File: src/rtl/checkpoint_recovery_ctrl_pkg.sv
// Shared types and constants for the checkpoint recovery sequencer.
// Checkpoint line layout from LSB: free-list head, active-list tail, busy bits, rename map.
package checkpoint_recovery_ctrl_pkg;

    localparam int unsigned NUM_PR    = 64;
    localparam int unsigned AL_SIZE   = 64;
    localparam int unsigned NUM_CKPT  = 8;
    localparam int unsigned NUM_BR    = 2;
    localparam int unsigned PRW       = $clog2(NUM_PR);
    localparam int unsigned ALW       = $clog2(AL_SIZE);
    localparam int unsigned CKW       = $clog2(NUM_CKPT);
    localparam int unsigned BRW       = (NUM_BR > 1) ? $clog2(NUM_BR) : 1;
    localparam int unsigned LINE_SIZE = PRW + ALW + NUM_PR + 32 * PRW;

    typedef enum logic [1:0] {IDLE, RECALL, RESTORE, FLUSH} recov_state_e;

    // First member lands in the MSBs, so the rename map comes first.
    typedef struct packed {
        logic [31:0][PRW-1:0] rmt;
        logic [NUM_PR-1:0]    bbt;
        logic [ALW-1:0]       al;
        logic [PRW-1:0]       fl;
    } ckpt_line_t;

    // Distance behind the allocation pointer; larger means older.
    function automatic logic [CKW-1:0] ckpt_age(logic [CKW-1:0] base, logic [CKW-1:0] id);
        logic [CKW-1:0] a;
        a = base - id - CKW'(1);
        return a;
    endfunction

endpackage

File: src/rtl/checkpoint_recovery_ctrl_age_select.sv
// Combinational picker: oldest requesting branch relative to an age base.
module ckpt_age_select
    import checkpoint_recovery_ctrl_pkg::*;
(
    input  logic [CKW-1:0]        base,
    input  logic [NUM_BR-1:0]     req,
    input  logic [NUM_BR*CKW-1:0] ids,
    output logic                  sel_valid,
    output logic [BRW-1:0]        sel_idx,
    output logic [CKW-1:0]        sel_id,
    output logic [CKW-1:0]        sel_age
);

    always_comb begin
        sel_valid = 1'b0;
        sel_idx   = '0;
        sel_id    = '0;
        sel_age   = '0;
        // Strict compare keeps the lower index on an age tie.
        for (int i = 0; i < NUM_BR; i++) begin
            if (req[i] && (!sel_valid || ckpt_age(base, ids[i*CKW +: CKW]) > sel_age)) begin
                sel_valid = 1'b1;
                sel_idx   = BRW'(i);
                sel_id    = ids[i*CKW +: CKW];
                sel_age   = ckpt_age(base, ids[i*CKW +: CKW]);
            end
        end
    end

endmodule

File: src/rtl/checkpoint_recovery_ctrl.sv
// Mispredict recovery sequencer: recall checkpoint, pulse restore, redirect, hold flush.
// Optional RECOVERY_STATS_EN adds saturating recovery / stall-cycle counters.
module checkpoint_recovery_ctrl
    import checkpoint_recovery_ctrl_pkg::*;
#(
    parameter int unsigned FLUSH_CYC = 2
) (
    input  logic                  clk,
    input  logic                  reset,
    input  logic [NUM_BR-1:0]     br_valid,
    input  logic [NUM_BR-1:0]     br_mispredict,
    input  logic [NUM_BR*CKW-1:0] br_cp_id,
    input  logic [NUM_BR*32-1:0]  br_target,
    input  logic [CKW-1:0]        cp_front,
    input  logic [LINE_SIZE-1:0]  recalled_data,
    output logic [NUM_BR-1:0]     validate,
    output logic [NUM_BR*CKW-1:0] validated_id,
    output logic                  recall_ckpt,
    output logic [CKW-1:0]        recall_id,
    output logic                  restore_valid,
    output logic [32*PRW-1:0]     rmt_restore,
    output logic [PRW-1:0]        fl_front_rst,
    output logic [ALW-1:0]        al_front_rst,
    output logic [NUM_PR-1:0]     bbt_rst,
    output logic                  redirect_valid,
    output logic [31:0]           redirect_pc,
    output logic                  flush,
    output logic                  recovery_stall
`ifdef RECOVERY_STATS_EN
    ,
    output logic [31:0]           stat_recoveries,
    output logic [31:0]           stat_stall_cyc
`endif
);

    localparam int unsigned FCW = (FLUSH_CYC > 1) ? $clog2(FLUSH_CYC) : 1;

    recov_state_e   state_q, state_d;
    logic [CKW-1:0] tgt_id_q, tgt_id_d;
    logic [31:0]    tgt_pc_q, tgt_pc_d;
    logic [CKW-1:0] base_q, base_d;
    ckpt_line_t     line_q, line_d;
    logic [31:0]    redirect_pc_q, redirect_pc_d;
    logic [FCW-1:0] cnt_q, cnt_d;

    logic              busy;
    logic [CKW-1:0]    age_base;
    logic [CKW-1:0]    tgt_age;
    logic [NUM_BR-1:0] squashed;
    logic              sel_valid;
    logic [BRW-1:0]    sel_idx;
    logic [CKW-1:0]    sel_id;
    logic [CKW-1:0]    sel_age;
    logic [31:0]       sel_pc;
    logic              take;

    assign busy     = (state_q != IDLE);
    assign age_base = busy ? base_q : cp_front;
    assign tgt_age  = ckpt_age(age_base, tgt_id_q);

    always_comb begin
        squashed = '0;
        for (int i = 0; i < NUM_BR; i++) begin
            squashed[i] = busy && (ckpt_age(age_base, br_cp_id[i*CKW +: CKW]) < tgt_age);
        end
    end

    ckpt_age_select u_sel (
        .base      (age_base),
        .req       (br_valid & br_mispredict & ~squashed),
        .ids       (br_cp_id),
        .sel_valid (sel_valid),
        .sel_idx   (sel_idx),
        .sel_id    (sel_id),
        .sel_age   (sel_age)
    );

    assign sel_pc = br_target[int'(sel_idx)*32 +: 32];
    // While busy only a strictly older mispredict preempts the pending target.
    assign take   = !reset && sel_valid && (!busy || sel_age > tgt_age);

    assign validate       = br_valid & ~br_mispredict & ~squashed & {NUM_BR{~reset}};
    assign validated_id   = br_cp_id;
    assign recovery_stall = !reset && (busy || take);
    assign recall_id      = tgt_id_q;
    assign rmt_restore    = line_q.rmt;
    assign fl_front_rst   = line_q.fl;
    assign al_front_rst   = line_q.al;
    assign bbt_rst        = line_q.bbt;
    assign redirect_pc    = redirect_pc_q;

    always_comb begin
        state_d        = state_q;
        tgt_id_d       = tgt_id_q;
        tgt_pc_d       = tgt_pc_q;
        base_d         = base_q;
        line_d         = line_q;
        redirect_pc_d  = redirect_pc_q;
        cnt_d          = cnt_q;
        recall_ckpt    = 1'b0;
        restore_valid  = 1'b0;
        redirect_valid = 1'b0;
        flush          = 1'b0;
        unique case (state_q)
            IDLE: begin
                if (take) begin
                    tgt_id_d = sel_id;
                    tgt_pc_d = sel_pc;
                    base_d   = cp_front;
                    state_d  = RECALL;
                end
            end
            RECALL: begin
                recall_ckpt = 1'b1;
                if (!take) begin
                    line_d        = ckpt_line_t'(recalled_data);
                    redirect_pc_d = tgt_pc_q;
                    state_d       = RESTORE;
                end
            end
            RESTORE: begin
                flush          = 1'b1;
                restore_valid  = !take;
                redirect_valid = !take;
                state_d        = FLUSH;
                cnt_d          = FCW'(FLUSH_CYC - 1);
            end
            FLUSH: begin
                flush = 1'b1;
                if (cnt_q == '0) begin
                    state_d = IDLE;
                end else begin
                    cnt_d = cnt_q - 1'b1;
                end
            end
            default: state_d = IDLE;
        endcase
        if (busy && take) begin
            tgt_id_d = sel_id;
            tgt_pc_d = sel_pc;
            state_d  = RECALL;
        end
        if (reset) begin
            recall_ckpt    = 1'b0;
            restore_valid  = 1'b0;
            redirect_valid = 1'b0;
            flush          = 1'b0;
        end
    end

    always_ff @(posedge clk) begin
        if (reset) begin
            state_q       <= IDLE;
            tgt_id_q      <= '0;
            tgt_pc_q      <= '0;
            base_q        <= '0;
            line_q        <= '0;
            redirect_pc_q <= '0;
            cnt_q         <= '0;
        end else begin
            state_q       <= state_d;
            tgt_id_q      <= tgt_id_d;
            tgt_pc_q      <= tgt_pc_d;
            base_q        <= base_d;
            line_q        <= line_d;
            redirect_pc_q <= redirect_pc_d;
            cnt_q         <= cnt_d;
        end
    end

`ifdef RECOVERY_STATS_EN
    logic [31:0] stat_rec_q, stat_stall_q;

    always_ff @(posedge clk) begin
        if (reset) begin
            stat_rec_q   <= '0;
            stat_stall_q <= '0;
        end else begin
            if (restore_valid && stat_rec_q != '1) stat_rec_q <= stat_rec_q + 32'd1;
            if (recovery_stall && stat_stall_q != '1) stat_stall_q <= stat_stall_q + 32'd1;
        end
    end

    assign stat_recoveries = stat_rec_q;
    assign stat_stall_cyc  = stat_stall_q;
`endif

endmodule

File: config.mk
export PLATFORM = asap7
export DESIGN_NAME = checkpoint_recovery_ctrl
export DESIGN_NICKNAME = d
export VERILOG_FILES = /design/src/rtl/checkpoint_recovery_ctrl_pkg.sv /design/src/rtl/checkpoint_recovery_ctrl_age_select.sv /design/src/rtl/checkpoint_recovery_ctrl.sv
export SDC_FILE = /design/constraint.sdc
export NUM_CORES = 1
export LEC_CHECK = 0
export BUFFER_PORTS_ARGS = -buffer_cell BUFx4_ASAP7_75t_R
export CELL_PAD_IN_SITES_DETAIL_PLACEMENT = 1
export CELL_PAD_IN_SITES_GLOBAL_PLACEMENT = 1
export CORE_UTILIZATION = 40
export CORNER = BC
export DETAILED_ROUTE_END_ITERATION = 6
export GPL_TIMING_DRIVEN = 0
export PLACE_DENSITY_LB_ADDON = 0.1
export SYNTH_ARGS = -nofsm -noshare
export SYNTH_HDL_FRONTEND = slang
export SYNTH_SLANG_ARGS = --single-unit
File: constraint.sdc
# times in ps, capacitances in fF
create_clock -name clk -period 740 [get_ports clk]
set_input_delay 148 -clock clk [delete_from_list [all_inputs] [get_ports clk]]
set_output_delay 148 -clock clk [all_outputs]
set_load 2 [all_outputs]
; Yosys cells after proc, flatten, opt, wreduce, memory -nomap -nowiden
; Cells that the tools add are included.
[word_totals]
register_bits = 341
latchBits = 0
ram_bits = 0
mem_bits_ro = 0
input_bits = 347
output_inout_bits = 316
word_cells = 125
n_memories = 0
[classes]
n_addsub = 7
n_mul = 0
div = 0
n_lt_le_gt_ge = 4
eq_ne = 9
n_shift = 1
mux = 27
n_bitwise = 9
n_reduce_logical = 26
[ops]
columns = cell, n
row1 = two-way mux 32 bit, 3
row2 = variable part select 64 x 7 -> 32 bit, 1
row3 = two-way mux 3 bit, 8
row4 = two-way mux 1 bit, 11
row5 = bitwise AND 2 bit, 5
row6 = "!= test 3 bit, second input constant", 3
row7 = "subtractor 3 x 1 -> 3 bit, second input constant", 3
row8 = subtractor 3 bit, 3
row9 = one-hot mux 2 bit (4 select lines), 1
row10 = nonzero test 2 bit, 4
row11 = logical AND 1 bit, 7
row12 = greater-than comparator 3 bit, 2
row13 = less-than comparator 3 bit, 2
row14 = two-way mux 2 bit, 3
row15 = "!= test 2 bit, second input constant", 3
row16 = AND reduction 2 bit, 3
row17 = AND reduction 3 bit, 2
row18 = "== test 2 bit, second input constant", 2
row19 = logical NOT 1 bit, 4
row20 = NOT 2 bit, 2
row21 = OR reduction 2 bit, 2
row22 = logical OR 1 bit, 3
row23 = "== test 2 x 1 -> 1 bit, second input constant", 1
row24 = logical NOT 2 bit, 1
row25 = 3 further kinds, 4

; Longest topological paths before layout
; Gate-level depths: netlist of the first run.
[logic_depth]
word_depth = 19
mapped_depth = 19
ltp_nobuf = 15

; By module
; Synthesis of the first run repeated with hierarchy kept, for this count alone.
[unflattened]
cells_unflattened = 1719
hier_area_um2 = 220.391
[modules_own_cells]
columns = module, n_inst, cells_each, area_per_inst_um2, seq_area_each_um2
row1 = checkpoint_recovery_ctrl, 1, 1675, 215.784, 99.436
row2 = ckpt_age_select, 1, 44, 4.607, 0.000

; Worst setup path before layout of the first run
; OpenSTA, ideal clock, no wires.
[synth_path]
kind = input-to-output
startpoint = input cp_front[0]
endpoint = output restore_valid
arrival_ps = 534.7
t_required_ps = 592.0
path_slack_ps = 57.3
path_stages = 15
n_path_buf = 4
path_cell_list = OR2x2 -> AND3x1 -> FAx1 -> OR5x1 -> OA211x2 -> AO211x2 -> OA211x2 -> AO22x2 -> BUFx6f -> AND3x1 -> OR3x1 -> BUFx3 -> BUFx3 -> AND3x1 -> BUFx2
[synth_via]
elab_chain_cells = 18
elab_cells_between_ends = 28
classes_between = 6 x add/sub / 4 x order compare / 7 x mux / 2 x bitwise / 9 x reduce/logical
[synth_lines]
columns = item, line_no
row1 = "start, declared", checkpoint_recovery_ctrl.sv:14  ; input logic [CKW-1:0] cp_front,
row2 = two-way mux 3 bit *, checkpoint_recovery_ctrl.sv:58  ; assign age_base = busy ? base_q : cp_front;
row3 = subtractor 3 bit, checkpoint_recovery_ctrl_pkg.sv:28  ; a = base - id - CKW'(1);
row4 = subtractor 3 x 1 -> 3 bit, checkpoint_recovery_ctrl_pkg.sv:28
row5 = less-than comparator 3 bit, checkpoint_recovery_ctrl.sv:64  ; squashed[i] = busy && (ckpt_age(age_base, br_cp_id[i*CKW +: CKW]) < tgt_age);
row6 = logical AND 1 bit, checkpoint_recovery_ctrl.sv:64
row7 = NOT 2 bit, checkpoint_recovery_ctrl.sv:70  ; .req (br_valid & br_mispredict & ~squashed),
row8 = bitwise AND 2 bit, checkpoint_recovery_ctrl.sv:70
row9 = two-way mux 3 bit / two-way mux 1 bit (equally long branches), checkpoint_recovery_ctrl_age_select.sv:21  ; if (req[i] && (!sel_valid || ckpt_age(base, ids[i*CKW +: CKW]) > sel_age)) begin
row10 = greater-than comparator 3 bit / logical NOT 1 bit (equally long branches), checkpoint_recovery_ctrl_age_select.sv:21
row11 = logical OR 1 bit, checkpoint_recovery_ctrl_age_select.sv:21
row12 = logical AND 1 bit, checkpoint_recovery_ctrl_age_select.sv:21
row13 = two-way mux 3 bit, checkpoint_recovery_ctrl_age_select.sv:21
row14 = greater-than comparator 3 bit, checkpoint_recovery_ctrl.sv:80  ; assign take = !reset && sel_valid && (!busy || sel_age > tgt_age);
row15 = logical OR 1 bit, checkpoint_recovery_ctrl.sv:80
row16 = logical AND 1 bit *, checkpoint_recovery_ctrl.sv:80
row17 = logical NOT 1 bit *, n/a
row18 = two-way mux 1 bit * (2 in series), n/a
row19 = "end, declared", checkpoint_recovery_ctrl.sv:20  ; output logic restore_valid,
; Every way passes the cells marked *; elsewhere a longest branch is shown, timed or not.

; Worst setup path in the final report of the first run
[layout_path]
startpoint = input cp_front[0]
endpoint = output restore_valid
[layout_via]
elab_chain_cells = 18
elab_cells_between_ends = 28
classes_between = 6 x add/sub / 4 x order compare / 7 x mux / 2 x bitwise / 9 x reduce/logical
[layout_lines]
columns = item, line_no
row1 = two-way mux 3 bit *, checkpoint_recovery_ctrl.sv:58
row2 = subtractor 3 bit, checkpoint_recovery_ctrl_pkg.sv:28
row3 = subtractor 3 x 1 -> 3 bit, checkpoint_recovery_ctrl_pkg.sv:28
row4 = less-than comparator 3 bit, checkpoint_recovery_ctrl.sv:64
row5 = logical AND 1 bit, checkpoint_recovery_ctrl.sv:64
row6 = NOT 2 bit, checkpoint_recovery_ctrl.sv:70
row7 = bitwise AND 2 bit, checkpoint_recovery_ctrl.sv:70
row8 = two-way mux 3 bit / two-way mux 1 bit (equally long branches), checkpoint_recovery_ctrl_age_select.sv:21
row9 = [2 not listed], n/a
row10 = logical AND 1 bit, checkpoint_recovery_ctrl_age_select.sv:21
row11 = two-way mux 3 bit, checkpoint_recovery_ctrl_age_select.sv:21
row12 = greater-than comparator 3 bit, checkpoint_recovery_ctrl.sv:80
row13 = logical OR 1 bit, checkpoint_recovery_ctrl.sv:80
row14 = logical AND 1 bit *, checkpoint_recovery_ctrl.sv:80
row15 = logical NOT 1 bit *, checkpoint_recovery_ctrl.sv:123  ; restore_valid = !take;
row16 = two-way mux 1 bit *, checkpoint_recovery_ctrl.sv:104  ; unique case (state_q)
row17 = two-way mux 1 bit *, checkpoint_recovery_ctrl.sv:143  ; if (reset) begin
; Marks and branches as above.

==> results of run 1 <==
[layout make-up]
cell class,count,area [sq um],share of cell area (%)
Tap cell,182,5.307,1.619
Inverter,353,15.44,4.709
Clock buffer,28,7.698,2.348
Timing Repair Buffer,666,67.88,20.70
Multi-Input combinational cell,828,115.6,35.25
Sequential cell,341,99.44,30.33
Buffer,169,14.93,4.553
Clock inverter,8,1.604,0.4891
[power by group]
part | switching, mW | internal (mW)
Sequential | 0.197 | 1.20
Clock | 0.274 | 0.305
Combinational | 1.08 | 0.938
Total | 1.55 | 2.44
[worst reg2reg max path, stage by stage (launching register included)]
cell and delay [ps]:
DFFHQNx1 54, NAND2x2 24, NAND2x1 27, NAND2x2 23, NOR2x1 16, FAx1 39
INVx1 20, OR5x1 31, OA211x2 28, AO211x2 21, OA211x2 34, AO22x2 22
BUFx6f 16, NAND2x2 14, NAND3x1 10, BUFx3 22, BUFx3 33, BUFx3 29
AOI221x1 16
[kinds of logic (layout without fill, tap and decap cells)]
group | count (synthesis) | in the layout | synth area share, %
XOR/XNOR | 8 | 8 | 0.5230
AND/OR/NAND/NOR | 403 | 403 | 14.63
AO/OA/AOI/OAI | 413 | 413 | 31.63
adder cells (fa/ha/maj) | 4 | 4 | 0.3031
buffers and inverters | 522 | 1224 | 12.38
flip-flops | 341 | 341 | 40.53
[worst paths after layout]
kind / startpoint / to / slack, ps / depth (start not counted)
worst min register to register: rmt_restore[32]$_SDFFE_PP0P_ / rmt_restore[32]$_SDFFE_PP0P_ / 42 / 1
worst max register to register: state_q[0]$_SDFFE_PP0P_ / bbt_rst[50]$_SDFFE_PP0P_ / 243 / 18
worst max-delay path: cp_front[0] / restore_valid / 11 / 19
worst min-delay path: rmt_restore[32]$_SDFFE_PP0P_ / rmt_restore[32]$_SDFFE_PP0P_ / 42 / 1
[layout by cell type, fill, tap and decap left out, types with 2 or more instances in the layout]
cell,synthesis,final
OR2x2,8,8
AND3x1,41,41
BUFx24,0,2
AOI221x1,331,331
FAx1,3,3
AO21x1,10,10
AND2x2,9,9
OA21x2,12,12
OR3x1,4,4
OAI21x1,3,3
BUFx6f,23,23
BUFx12,0,2
OR4x1,4,4
BUFx4,0,660
BUFx8,0,3
BUFx4f,11,13
AOI21x1,3,3
AO221x1,2,2
NAND2x1,48,47
BUFx3,18,24
NAND3x1,3,3
OR5x1,3,3
NAND2x2,2,3
INVx1,353,353
INVx3,0,3
BUFx16f,0,17
BUFx2,116,118
OA211x2,36,36
XOR2x2,3,3
OA31x2,3,3
AOI22x1,2,2
DFFHQNx1,341,341
AND5x1,2,2
AO211x2,2,2
AO22x1,2,2
AND4x1,3,3
XNOR2x2,5,5
NOR2x1,275,275
[stage by stage]
stage          setup TNS (ps)  util [%]  hold WS [ps]
4_1_cts                     0     53.92         42.70
3_5_place_dp           -11.58     52.33         41.77
3_3_place_gp           -8.750     52.33         42.02
5_1_grt                     0     53.96         43.05
6_report                    0     53.96         42.28
2_1_floorplan               0         -         40.55
[routing by layer]
layer	wire, um	up-vias
M6	0	0
M5	645	2
M2	2736	10238
M7	0	-
M4	1097	438
M3	3305	1231
M1	-	7147
[repair_timing]
item                                   CTS  global route
resized for setup                        0             1
pin swaps                                2             2
endpoints found under the hold margin    0             0
setup endpoints to repair                2             1
setup buffers                            4             2
[sequential cells by signal, indices dropped and copies added, names as in the netlist]
name          flops
tgt_pc_q         32
cnt_q             1
rmt_restore     192
fl_front_rst      6
recall_id         3
bbt_rst          64
base_q            3
state_q           2
al_front_rst      6
redirect_pc      32
==> parameters.txt, run 1 <==
Parameter                              Value

Outcome
  Outcome ... finished clean

Detailed routing
  Final routed wire length divided by cell count ... 3.023 um
  Pre-antenna DRT Iters ... 4
  Remaining antenna violation count ... 0
  Via density per instance ... 7.400
  DRC Markers ... 0
  Drt initial violations ... 402
  WL final ... 7.785 mm
  Vias after detailed routing ... 19,056

Layout
  Count of placed standard cells in the final layout, fillers left out ... 2,575
  Area added between synthesis and finish ... 33.65%
  Layout filler cell count ... 4,014
  Nets ... 2,729
  Post-route cell area ... 327.9 sq um
  Antenna fix cells ... 0
  Share of final-layout standard cells stronger than drive strength 1 ... 40.08%

Global route
  M4 global-route usage ... 6.956%
  M3 Use GR ... 22.97%
  Wire length of the first global-routing pass ... 11.19 mm
  Number of global-route vias before repair ... 18,617
  M2 GRT Util ... 26.92%
  Pin count of the biggest net entering global routing ... 26
  Combined global-route utilization of all metal layers ... 12.63%
  Aggregate global routing overflow ... 0
  Global-route layer with the greatest usage ... M2

Clock tree
  Total CTS buffers ... 20
  Quantity of hold-fixing buffers added after cts ... 0
  Clock latency of the later-clocked register in the worst-skew pair ... 75 ps
  Buffers from clock root to sink, at most ... 3
  Maximum level of the CTS H-tree ... 1
  Number of sinks handled by clock tree synthesis ... 341
  TritonCTS clock tree ... built
  Clock-pin transition on the worst setup and hold timing paths ... 15 ps
  Clock root buffer master ... BUFx8

Synthesis
  Area share of the largest cell type after synthesis ... 40.53%
  Synth area leaders ... DFFHQNx1 (41%), AOI221x1 (28%), NOR2x1 (9.8%)
  #FFs+latches synth ... 341
  Largest area contributor in the netlist ... DFFHQNx1
  Most instantiated library cell after synthesis ... INVx1
  Share of flip-flops with an asynchronous set or reset ... 0%
  Most instantiated cells after synthesis ... INVx1 (353), DFFHQNx1 (341), AOI221x1 (331)
  Number of nets produced by synthesis ... 2,041
  Cell area after synthesis ... 245.3 sq um
  Synthesized netlist cell count ... 1,691
  Sequential element share of the synthesized area ... 40.53%
  Number of distinct library cell variants in the gate-level netlist after synthesis ... 42
  Most common flop cell mapped by yosys ... DFFHQNx1
  Syn avg cell area ... 0.1451 sq um
  Yosys warns ... 1

Setup path
  Buf+Inv Stages, Crit Path ... 7
  Crit path DAT ... 581 ps
  Crit path launch type ... primary input
  Kind of end point of the critical path ... output pin
  Critical path fanouts, max ... 10
  Cell family with most CP delay ... simple AND/OR/NAND/NOR gates
  Biggest cell delay along the critical path ... 39 ps
  Cell Chain, Critical Path ... BUFx4 -> OR2x2 -> NAND2x2 -> NOR2x1 -> FAx1 -> INVx1 -> OR5x1 -> OA211x2 -> AO211x2 -> OA211x2 -> AO22x2 -> BUFx6f -> AND3x1 -> OR3x1 -> BUFx3 -> BUFx3 -> AND3x1 -> BUFx2 -> BUFx4
  Critical path class ... primary input to output pin
  Cell with the biggest individual delay on the critical path ... FAx1
  Data required time at the worst endpoint ... 592 ps

Placement
  Post-detailed-placement half-perimeter wirelength ... 6.231 mm
  Worst setup timing slack at the placement stage ... -11.58 ps
  Dpl cells ... 2,533
  Gpl congestion ... 0.6066
  Port bufs ... 660
  Post-placement cell area ... 318.0 sq um

Floorplan
  Starting density of the core ... 40.37%
  Placement Rows ... 91
  Number of top-level pins ... 663
  Placeable core region ... 607.7 sq um
  Die Span X ... 26.77 um
  Die Y-Extent ... 26.77 um
  DIE AREA ... 716.4 sq um

STA
  Clock skew ... 12.10 ps
  Final-report setup violation count ... 0
  Number of failing hold endpoints at the final stage ... 0
  Shortest period the worst path allows ... 729.1 ps
  Fraction of the cycle the final worst path needs ... 98.53%
  Count of final max-slew check failures ... 0
  Final worst-path setup slack ... 10.88 ps
  Worst rel slew slack ... 74.45%
  Max Clock Freq ... 1372 MHz
  Transition time of the tightest slew-check pin ... 81.77 ps
  Unrepaired setup endpoints after global routing ... no

Hold path
  Path category of the worst min-delay check ... register to register

Power
  Leakage dissipation ... 178.7 nW
  Worst vdd ir ... 2.820 mV
  Power Dens Cells ... 12,180 nW/um^2
  Overall power after layout ... 3.993 mW

Job
  Max-capacitance violation count ... 0
Note: power is estimated with default switching activity, not from simulation.
==> run 2, diff against run 1 <==
CORE_ASPECT_RATIO = 1.75   (was unset)
==> run 2 against run 1 <==
- maximum frequency up 1.4%
- critical path depth is 1 lower
- register-to-register slack got worse by 4 ps
- final area is 0.27% lower
- sequential share of layout area is 0.083 points higher
- count of clock-buffer cells in the layout is 3 lower
- via count down 2.9%
- sequential cell count is the same
- non-clock buffer count down 4
- critical endpoint unchanged
==> parameters.txt, run 2 (synthesis gave the netlist of run 1 again) <==
Parameter                              Value

Floorplan
  Number of top-level pins ... 663 (unchanged)
  DIE AREA ... 720.3 sq um (+0.55%)
  Placeable core region ... 610.4 sq um (+0.45%)
  Die Y-Extent ... 34.76 um (+30%)
  Starting density of the core ... 40.19% (-0.18 points)
  Placement Rows ... 121 (+33%)
  Die Span X ... 20.72 um (-23%)

Clock tree
  Clock-pin transition on the worst setup and hold timing paths ... 15 ps (about the same)
  Buffers from clock root to sink, at most ... 3 (unchanged)
  Number of sinks handled by clock tree synthesis ... 341 (unchanged)
  Clock latency of the later-clocked register in the worst-skew pair ... 70 ps (-4 ps)
  Clock root buffer master ... BUFx8
  Maximum level of the CTS H-tree ... 1 (unchanged)
  TritonCTS clock tree ... built
  Total CTS buffers ... 17 (-15%)

Placement
  Port bufs ... 660 (unchanged)
  Post-detailed-placement half-perimeter wirelength ... 6.253 mm (+0.35%)
  Gpl congestion ... 0.5870 (-3.2%)
  Worst setup timing slack at the placement stage ... -9.799 ps (+1.783 ps)

Detailed routing
  Vias after detailed routing ... 18,503 (-2.9%)
  Wire length on M2 ... 2.596 mm (-5.1%)
  M3 routed WL ... 3.521 mm (+6.5%)
  Sum of M4 wire segment lengths after detailed routing ... 1.111 mm (+1.3%)
  WL final ... 7.659 mm (-1.6%)
  Remaining antenna violation count ... 0 (unchanged)
  Uppermost layer routed ... M5
  Pre-antenna DRT Iters ... 4 (unchanged)
  DRC Markers ... 0 (unchanged)
  Final routed wire length divided by cell count ... 2.918 um (-3.5%)
  Drt initial violations ... 354 (-12%)
  Via density per instance ... 7.049 (-4.8%)

STA
  Shortest period the worst path allows ... 718.7 ps (-10.39 ps)
  Fraction of the cycle the final worst path needs ... 97.13% (-1.4 points)
  Number of failing hold endpoints at the final stage ... 0 (unchanged)
  Count of final max-slew check failures ... 0 (unchanged)
  Transition time of the tightest slew-check pin ... 81.15 ps (-0.6196 ps)
  Final-report setup violation count ... 0 (unchanged)
  Clock skew ... 7.576 ps (-4.528 ps)
  Setup tns final ... 0 ps (unchanged)
  Unrepaired setup endpoints after global routing ... no
  Max Clock Freq ... 1391 MHz (+1.4%)
  Final worst-path setup slack ... 21.27 ps (+10.39 ps)
  Worst rel slew slack ... 74.64% (+0.19 points)

Layout
  Most frequent cells in the layout ... BUFx4 (660), INVx1 (353), DFFHQNx1 (341)
  Post-route core utilization ... 53.57% (-0.39 points)
  Share of final-layout standard cells stronger than drive strength 1 ... 39.82% (-0.25 points)
  Antenna fix cells ... 0 (unchanged)
  Most common cell after layout, fill and taps aside ... BUFx4
  Area added between synthesis and finish ... 33.29%
  Nets ... 2,722 (-0.26%)
  Number of flip-flops in the largest register ... 192 (unchanged)

Setup path
  Register-to-register path setup slack ... 239 ps (-4 ps)
  Cell Chain, Critical Path ... BUFx4 -> OR2x2 -> NAND2x2 -> NOR2x1 -> FAx1 -> INVx1 -> OR5x1 -> OA211x2 -> AO211x2 -> OA211x2 -> AO22x2 -> BUFx6f -> AND3x1 -> OR3x1 -> BUFx3 -> AND3x1 -> BUFx2 -> BUFx4
  Cell with the biggest individual delay on the critical path ... FAx1
  Biggest cell delay along the critical path ... 41 ps (+2 ps)
  Kind of end point of the critical path ... output pin
  Critical path fanouts, max ... 19 (+9)
  Crit path launch type ... primary input
  Critical path class ... primary input to output pin
  Crit path DAT ... 571 ps (-10 ps)
  Data required time at the worst endpoint ... 592 ps (about the same)

Outcome
  Outcome ... finished clean

Power
  Leakage dissipation ... 176.6 nW (-1.2%)
  Worst vdd ir ... 3.683 mV (+31%)
  Power Dens Cells ... 11,910 nW/um^2 (-2.2%)
  Overall power after layout ... 3.894 mW (-2.5%)

Global route
  Aggregate global routing overflow ... 0 (unchanged)
  Number of global-route vias before repair ... 18,398 (-1.2%)
  Combined global-route utilization of all metal layers ... 12.45% (-0.18 points)
  Pin count of the biggest net entering global routing ... 28 (+7.7%)
  Wire length of the first global-routing pass ... 11.11 mm (-0.70%)

Job
  Max-capacitance violation count ... 0 (unchanged)

Hold path
  Path category of the worst min-delay check ... register to register
[run 2: cell types whose count changed in the layout (fill, tap and decap cells not counted), sizes merged]
cell	change
BUF	-7
CKINVDC	-3
[run 2: worst max-delay path: cells and delay by family]
kind / cells / cell delay, ps
fa+ha+maj: 1 / 41
compound gates: 4 / 104
buf+inv: 6 / 116
simple gates: 7 / 151
[run 2: path summary, 6_finish.rpt]
kind,start,to,cells past startpoint
max,cp_front[0],restore_valid,18
min,rmt_restore[187]$_SDFFE_PP0P_,rmt_restore[187]$_SDFFE_PP0P_,1
max reg2reg,state_q[0]$_SDFFE_PP0P_,rmt_restore[151]$_SDFFE_PP0P_,18
min reg2reg,rmt_restore[187]$_SDFFE_PP0P_,rmt_restore[187]$_SDFFE_PP0P_,1
[run 2: power by group]
part	total [mW]	leakage [nW]	internal, mW	switching [mW]
Sequential	1.40	55.5	1.20	0.195
Clock	0.502	6.80	0.253	0.249
Combinational	2.00	114	0.928	1.07
[run 2: cell type report]
type	count	area, sq um
Tap cell	242	7.057
Clock buffer	25	6.576
Clock inverter	5	0.4374
Timing Repair Buffer	663	67.62
Sequential cell	341	99.44
Fill cell	4049	283.4
Multi-Input combinational cell	828	115.6
Inverter	353	15.44
Buffer	168	14.84
[run 2: repair_timing]
| action | CTS | global route |
|---|---|---|
| setup buffers | 2 | 1 |
| hold buffers | 0 | 0 |
| gates resized for setup | 0 | 1 |
| pin swaps | 2 | 1 |
| endpoints found under the setup margin | 1 | 2 |
[run 2: metrics by stage]
| step | instance area, sq um | hold WS [ps] | cells |
|---|---|---|---|
| 2_1_floorplan | 245.3 | 40.55 | 1691 |
| 3_3_place_gp | 319.8 | 42.07 | 2593 |
| 3_5_place_dp | 319.8 | 41.69 | 2593 |
| 4_1_cts | 326.9 | 42.67 | 2625 |
| 5_1_grt | 327.0 | 43.28 | 2625 |
| 6_report | 327.0 | 42.13 | 2625 |
[run 2: metal layers]
metal / vias up / GRT usage, %
M2: 9899 / 24.84
M1: 7130 / -
M4: 278 / 7.268
M3: 1196 / 24.81
M5: 0 / 4.272
M7: - / 0
M6: 0 / 0
==> run 3, diff against run 2 <==
BUFFER_PORTS_ARGS = -buffer_cell BUFx2_ASAP7_75t_R   (was -buffer_cell BUFx4_ASAP7_75t_R)
SLEW_MARGIN = 15   (was unset)
==> run 3 against run 2 <==
- sequential cell count did not move
- routed wire length down 0.16%
- count of clock-buffer cells in the layout decreased by 3
- global-route usage is 0.066 points lower
==> parameters.txt, run 3 (synthesis gave the netlist of run 1 again) <==
Parameter                              Value

Detailed routing
  Remaining antenna violation count ... 0 (unchanged)
  Sum of M4 wire segment lengths after detailed routing ... 988 um (-11%)
  DRC Markers ... 0 (unchanged)
  Wire length on M2 ... 2.688 mm (+3.5%)
  Via density per instance ... 7.097 (+0.68%)
  Vias after detailed routing ... 18,629 (+0.68%)
  M3 routed WL ... 3.525 mm (+0.11%)
  Final routed wire length divided by cell count ... 2.913 um (-0.16%)
  Drt initial violations ... 254 (-28%)
  WL final ... 7.647 mm (-0.16%)
  Pre-antenna DRT Iters ... 4 (unchanged)

Power
  Net Switching ... 1.517 mW (+0.27%)
  Power Dens Cells ... 12,040 nW/um^2 (+1.2%)
  Switching power as a share of total power ... 40.96% (+2.1 points)
  Leakage dissipation ... 155.2 nW (-12%)
  Cell-internal power ... 2.186 mW (-8.2%)
  Sequential Power Share ... 37.7% (+1.9 points)
  Worst vdd ir ... 3.184 mV (-14%)
  Logic gate share of total power ... 49.1% (-2.2 points)
  Clock power share ... 13.2% (+0.3 points)
  Overall power after layout ... 3.703 mW (-4.9%)

Hold path
  Path category of the worst min-delay check ... register to register
  Startpoint of the tightest hold check path ... al_front_rst[2]$_SDFFE_PP0P_
  Min-Delay Path Depth ... 1 (unchanged)

STA
  Unrepaired setup endpoints after global routing ... no
  Count of final max-slew check failures ... 0 (unchanged)
  Fraction of the cycle the final worst path needs ... 98.52% (+1.4 points)
  Final worst-path setup slack ... 10.95 ps (-10.32 ps)
  Final-report setup violation count ... 0 (unchanged)
  Number of failing hold endpoints at the final stage ... 0 (unchanged)
  Max Clock Freq ... 1372 MHz (-1.4%)
  Clock skew ... 7.531 ps (-0.04465 ps)
  Shortest period the worst path allows ... 729.1 ps (+10.32 ps)
  Transition time of the tightest slew-check pin ... 77.75 ps (-3.405 ps)
  Worst hold margin ... 42.17 ps (+0.04000 ps)
  Worst rel slew slack ... 75.70% (+1.1 points)

Floorplan
  Placeable core region ... 610.4 sq um (unchanged)
  Starting density of the core ... 40.19% (unchanged)
  Placement Rows ... 121 (unchanged)
  Number of top-level pins ... 663 (unchanged)
  Die Span X ... 20.72 um (unchanged)
  Die Y-Extent ... 34.76 um (unchanged)
  DIE AREA ... 720.3 sq um (unchanged)

Clock tree
  Clock latency of the later-clocked register in the worst-skew pair ... 71 ps (about the same)
  Total CTS buffers ... 17 (unchanged)
  TritonCTS clock tree ... built
  Buffers from clock root to sink, at most ... 3 (unchanged)
  Maximum level of the CTS H-tree ... 1 (unchanged)
  Clock-pin transition on the worst setup and hold timing paths ... 15 ps (about the same)
  Number of sinks handled by clock tree synthesis ... 341 (unchanged)
  Clock root buffer master ... BUFx8
  Quantity of hold-fixing buffers added after cts ... 0 (unchanged)

Layout
  Post-route core utilization ... 50.37% (-3.2 points)
  Layout filler cell count ... 4,120 (+1.8%)
  Count of placed standard cells in the final layout, fillers left out ... 2,625 (unchanged)
  Most common cell after layout, fill and taps aside ... BUFx2
  Area added between synthesis and finish ... 25.32%
  Nets ... 2,723 (+0.037%)
  Share of final-layout standard cells stronger than drive strength 1 ... 39.78% (-0.042 points)
  Most frequent cells in the layout ... BUFx2 (778), INVx1 (353), DFFHQNx1 (341)
  Number of flip-flops in the largest register ... 192 (unchanged)
  Antenna fix cells ... 0 (unchanged)

Placement
  Post-detailed-placement half-perimeter wirelength ... 6.202 mm (-0.82%)
  Dpl cells ... 2,593 (unchanged)
  Port bufs ... 660 (unchanged)
  Gpl congestion ... 0.5916 (+0.78%)
  Worst setup timing slack at the placement stage ... -3.874 ps (+5.924 ps)

Outcome
  Outcome ... finished clean

Setup path
  Data required time at the worst endpoint ... 592 ps (about the same)
  Biggest cell delay along the critical path ... 32 ps (-9 ps)
  Cell Chain, Critical Path ... BUFx2 -> OR2x2 -> NAND2x1 -> NOR2x1 -> FAx1 -> BUFx3 -> INVx1 -> OR5x1 -> OA211x2 -> AO211x2 -> OA211x2 -> AO22x2 -> BUFx6f -> AND3x1 -> OR3x1 -> BUFx3 -> BUFx3 -> AND3x1 -> BUFx2 -> BUFx2
  Crit path DAT ... 581 ps (+10 ps)
  R2R Path Start ... state_q[0]$_SDFFE_PP0P_
  Cell with the biggest individual delay on the critical path ... OA211x2
  Critical path class ... primary input to output pin
  Crit path launch type ... primary input
  Kind of end point of the critical path ... output pin
  Depth of the worst register-to-register path ... 19 (+1)
  Start point of the critical path ... cp_front[0]
  Critical path fanouts, max ... 10 (-9)

Global route
  Pin count of the biggest net entering global routing ... 29 (+3.6%)
  Aggregate global routing overflow ... 0 (unchanged)
  Combined global-route utilization of all metal layers ... 12.39% (-0.066 points)
  Number of global-route vias before repair ... 18,436 (+0.21%)
  Wire length of the first global-routing pass ... 11.10 mm (about the same)

Job
  Max-capacitance violation count ... 0 (unchanged)
[run 3: repair_timing]
action,in CTS,in global routing
gates resized for setup,0,0
setup endpoints to repair,1,1
pin swaps,1,1
gates cloned,0,0
setup buffers,2,1
[run 3: area by class of cell]
cell class | count | area, sq um | share of cell area (%)
clock inverter | 7 | 0.6124 | 0.1992
timing repair buffer | 663 | 48.38 | 15.73
clock buffer | 22 | 6.065 | 1.973
inverter | 353 | 15.44 | 5.022
tap | 242 | 7.057 | 2.295
buffer | 169 | 14.93 | 4.856
multi-input combinational | 828 | 115.5 | 37.58
sequential | 341 | 99.44 | 32.34
[run 3: layer usage]
metal  track usage [%]  share of wire [%]  up-vias
M1                   -                  -     7131
M2               25.34                 35    10031
M3               25.05                 46     1183
M4               6.028                 13      282
M5               4.306                5.8        2
M6                   0                  0        0
M7                   0                  0        -
[run 3: stage by stage]
step / TNS [ps] / area, sq um
floorplan: 0 / 245.3
global placement: -2.820 / 300.5
detailed placement: -3.874 / 300.5
CTS: 0 / 307.4
global route: 0 / 307.4
finish: 0 / 307.4
[run 3: final timing paths]
kind | endpoint | slack, ps
setup reg to reg | bbt_rst[45]$_SDFFE_PP0P_ | 234
hold reg to reg | al_front_rst[2]$_SDFFE_PP0P_ | 42
setup / recovery | restore_valid | 11
hold / removal | al_front_rst[2]$_SDFFE_PP0P_ | 42
[run 3: power by group through the flow]
stage	sequential, mW	combinational (mW)	clock (mW)
2_1_floorplan	1.40	1.31	0
3_3_place_gp	1.42	1.81	0
3_5_place_dp	1.42	1.82	0
4_1_cts	1.40	1.83	0.497
5_1_grt	1.41	1.91	0.512
6_report	1.40	1.82	0.489
[run 3: worst max-delay path, delay by kind of cell]
family	cells	cell delay (ps)
simple gates	7	153
compound gates	4	105
buf+inv	8	137
fa+ha+maj	1	29
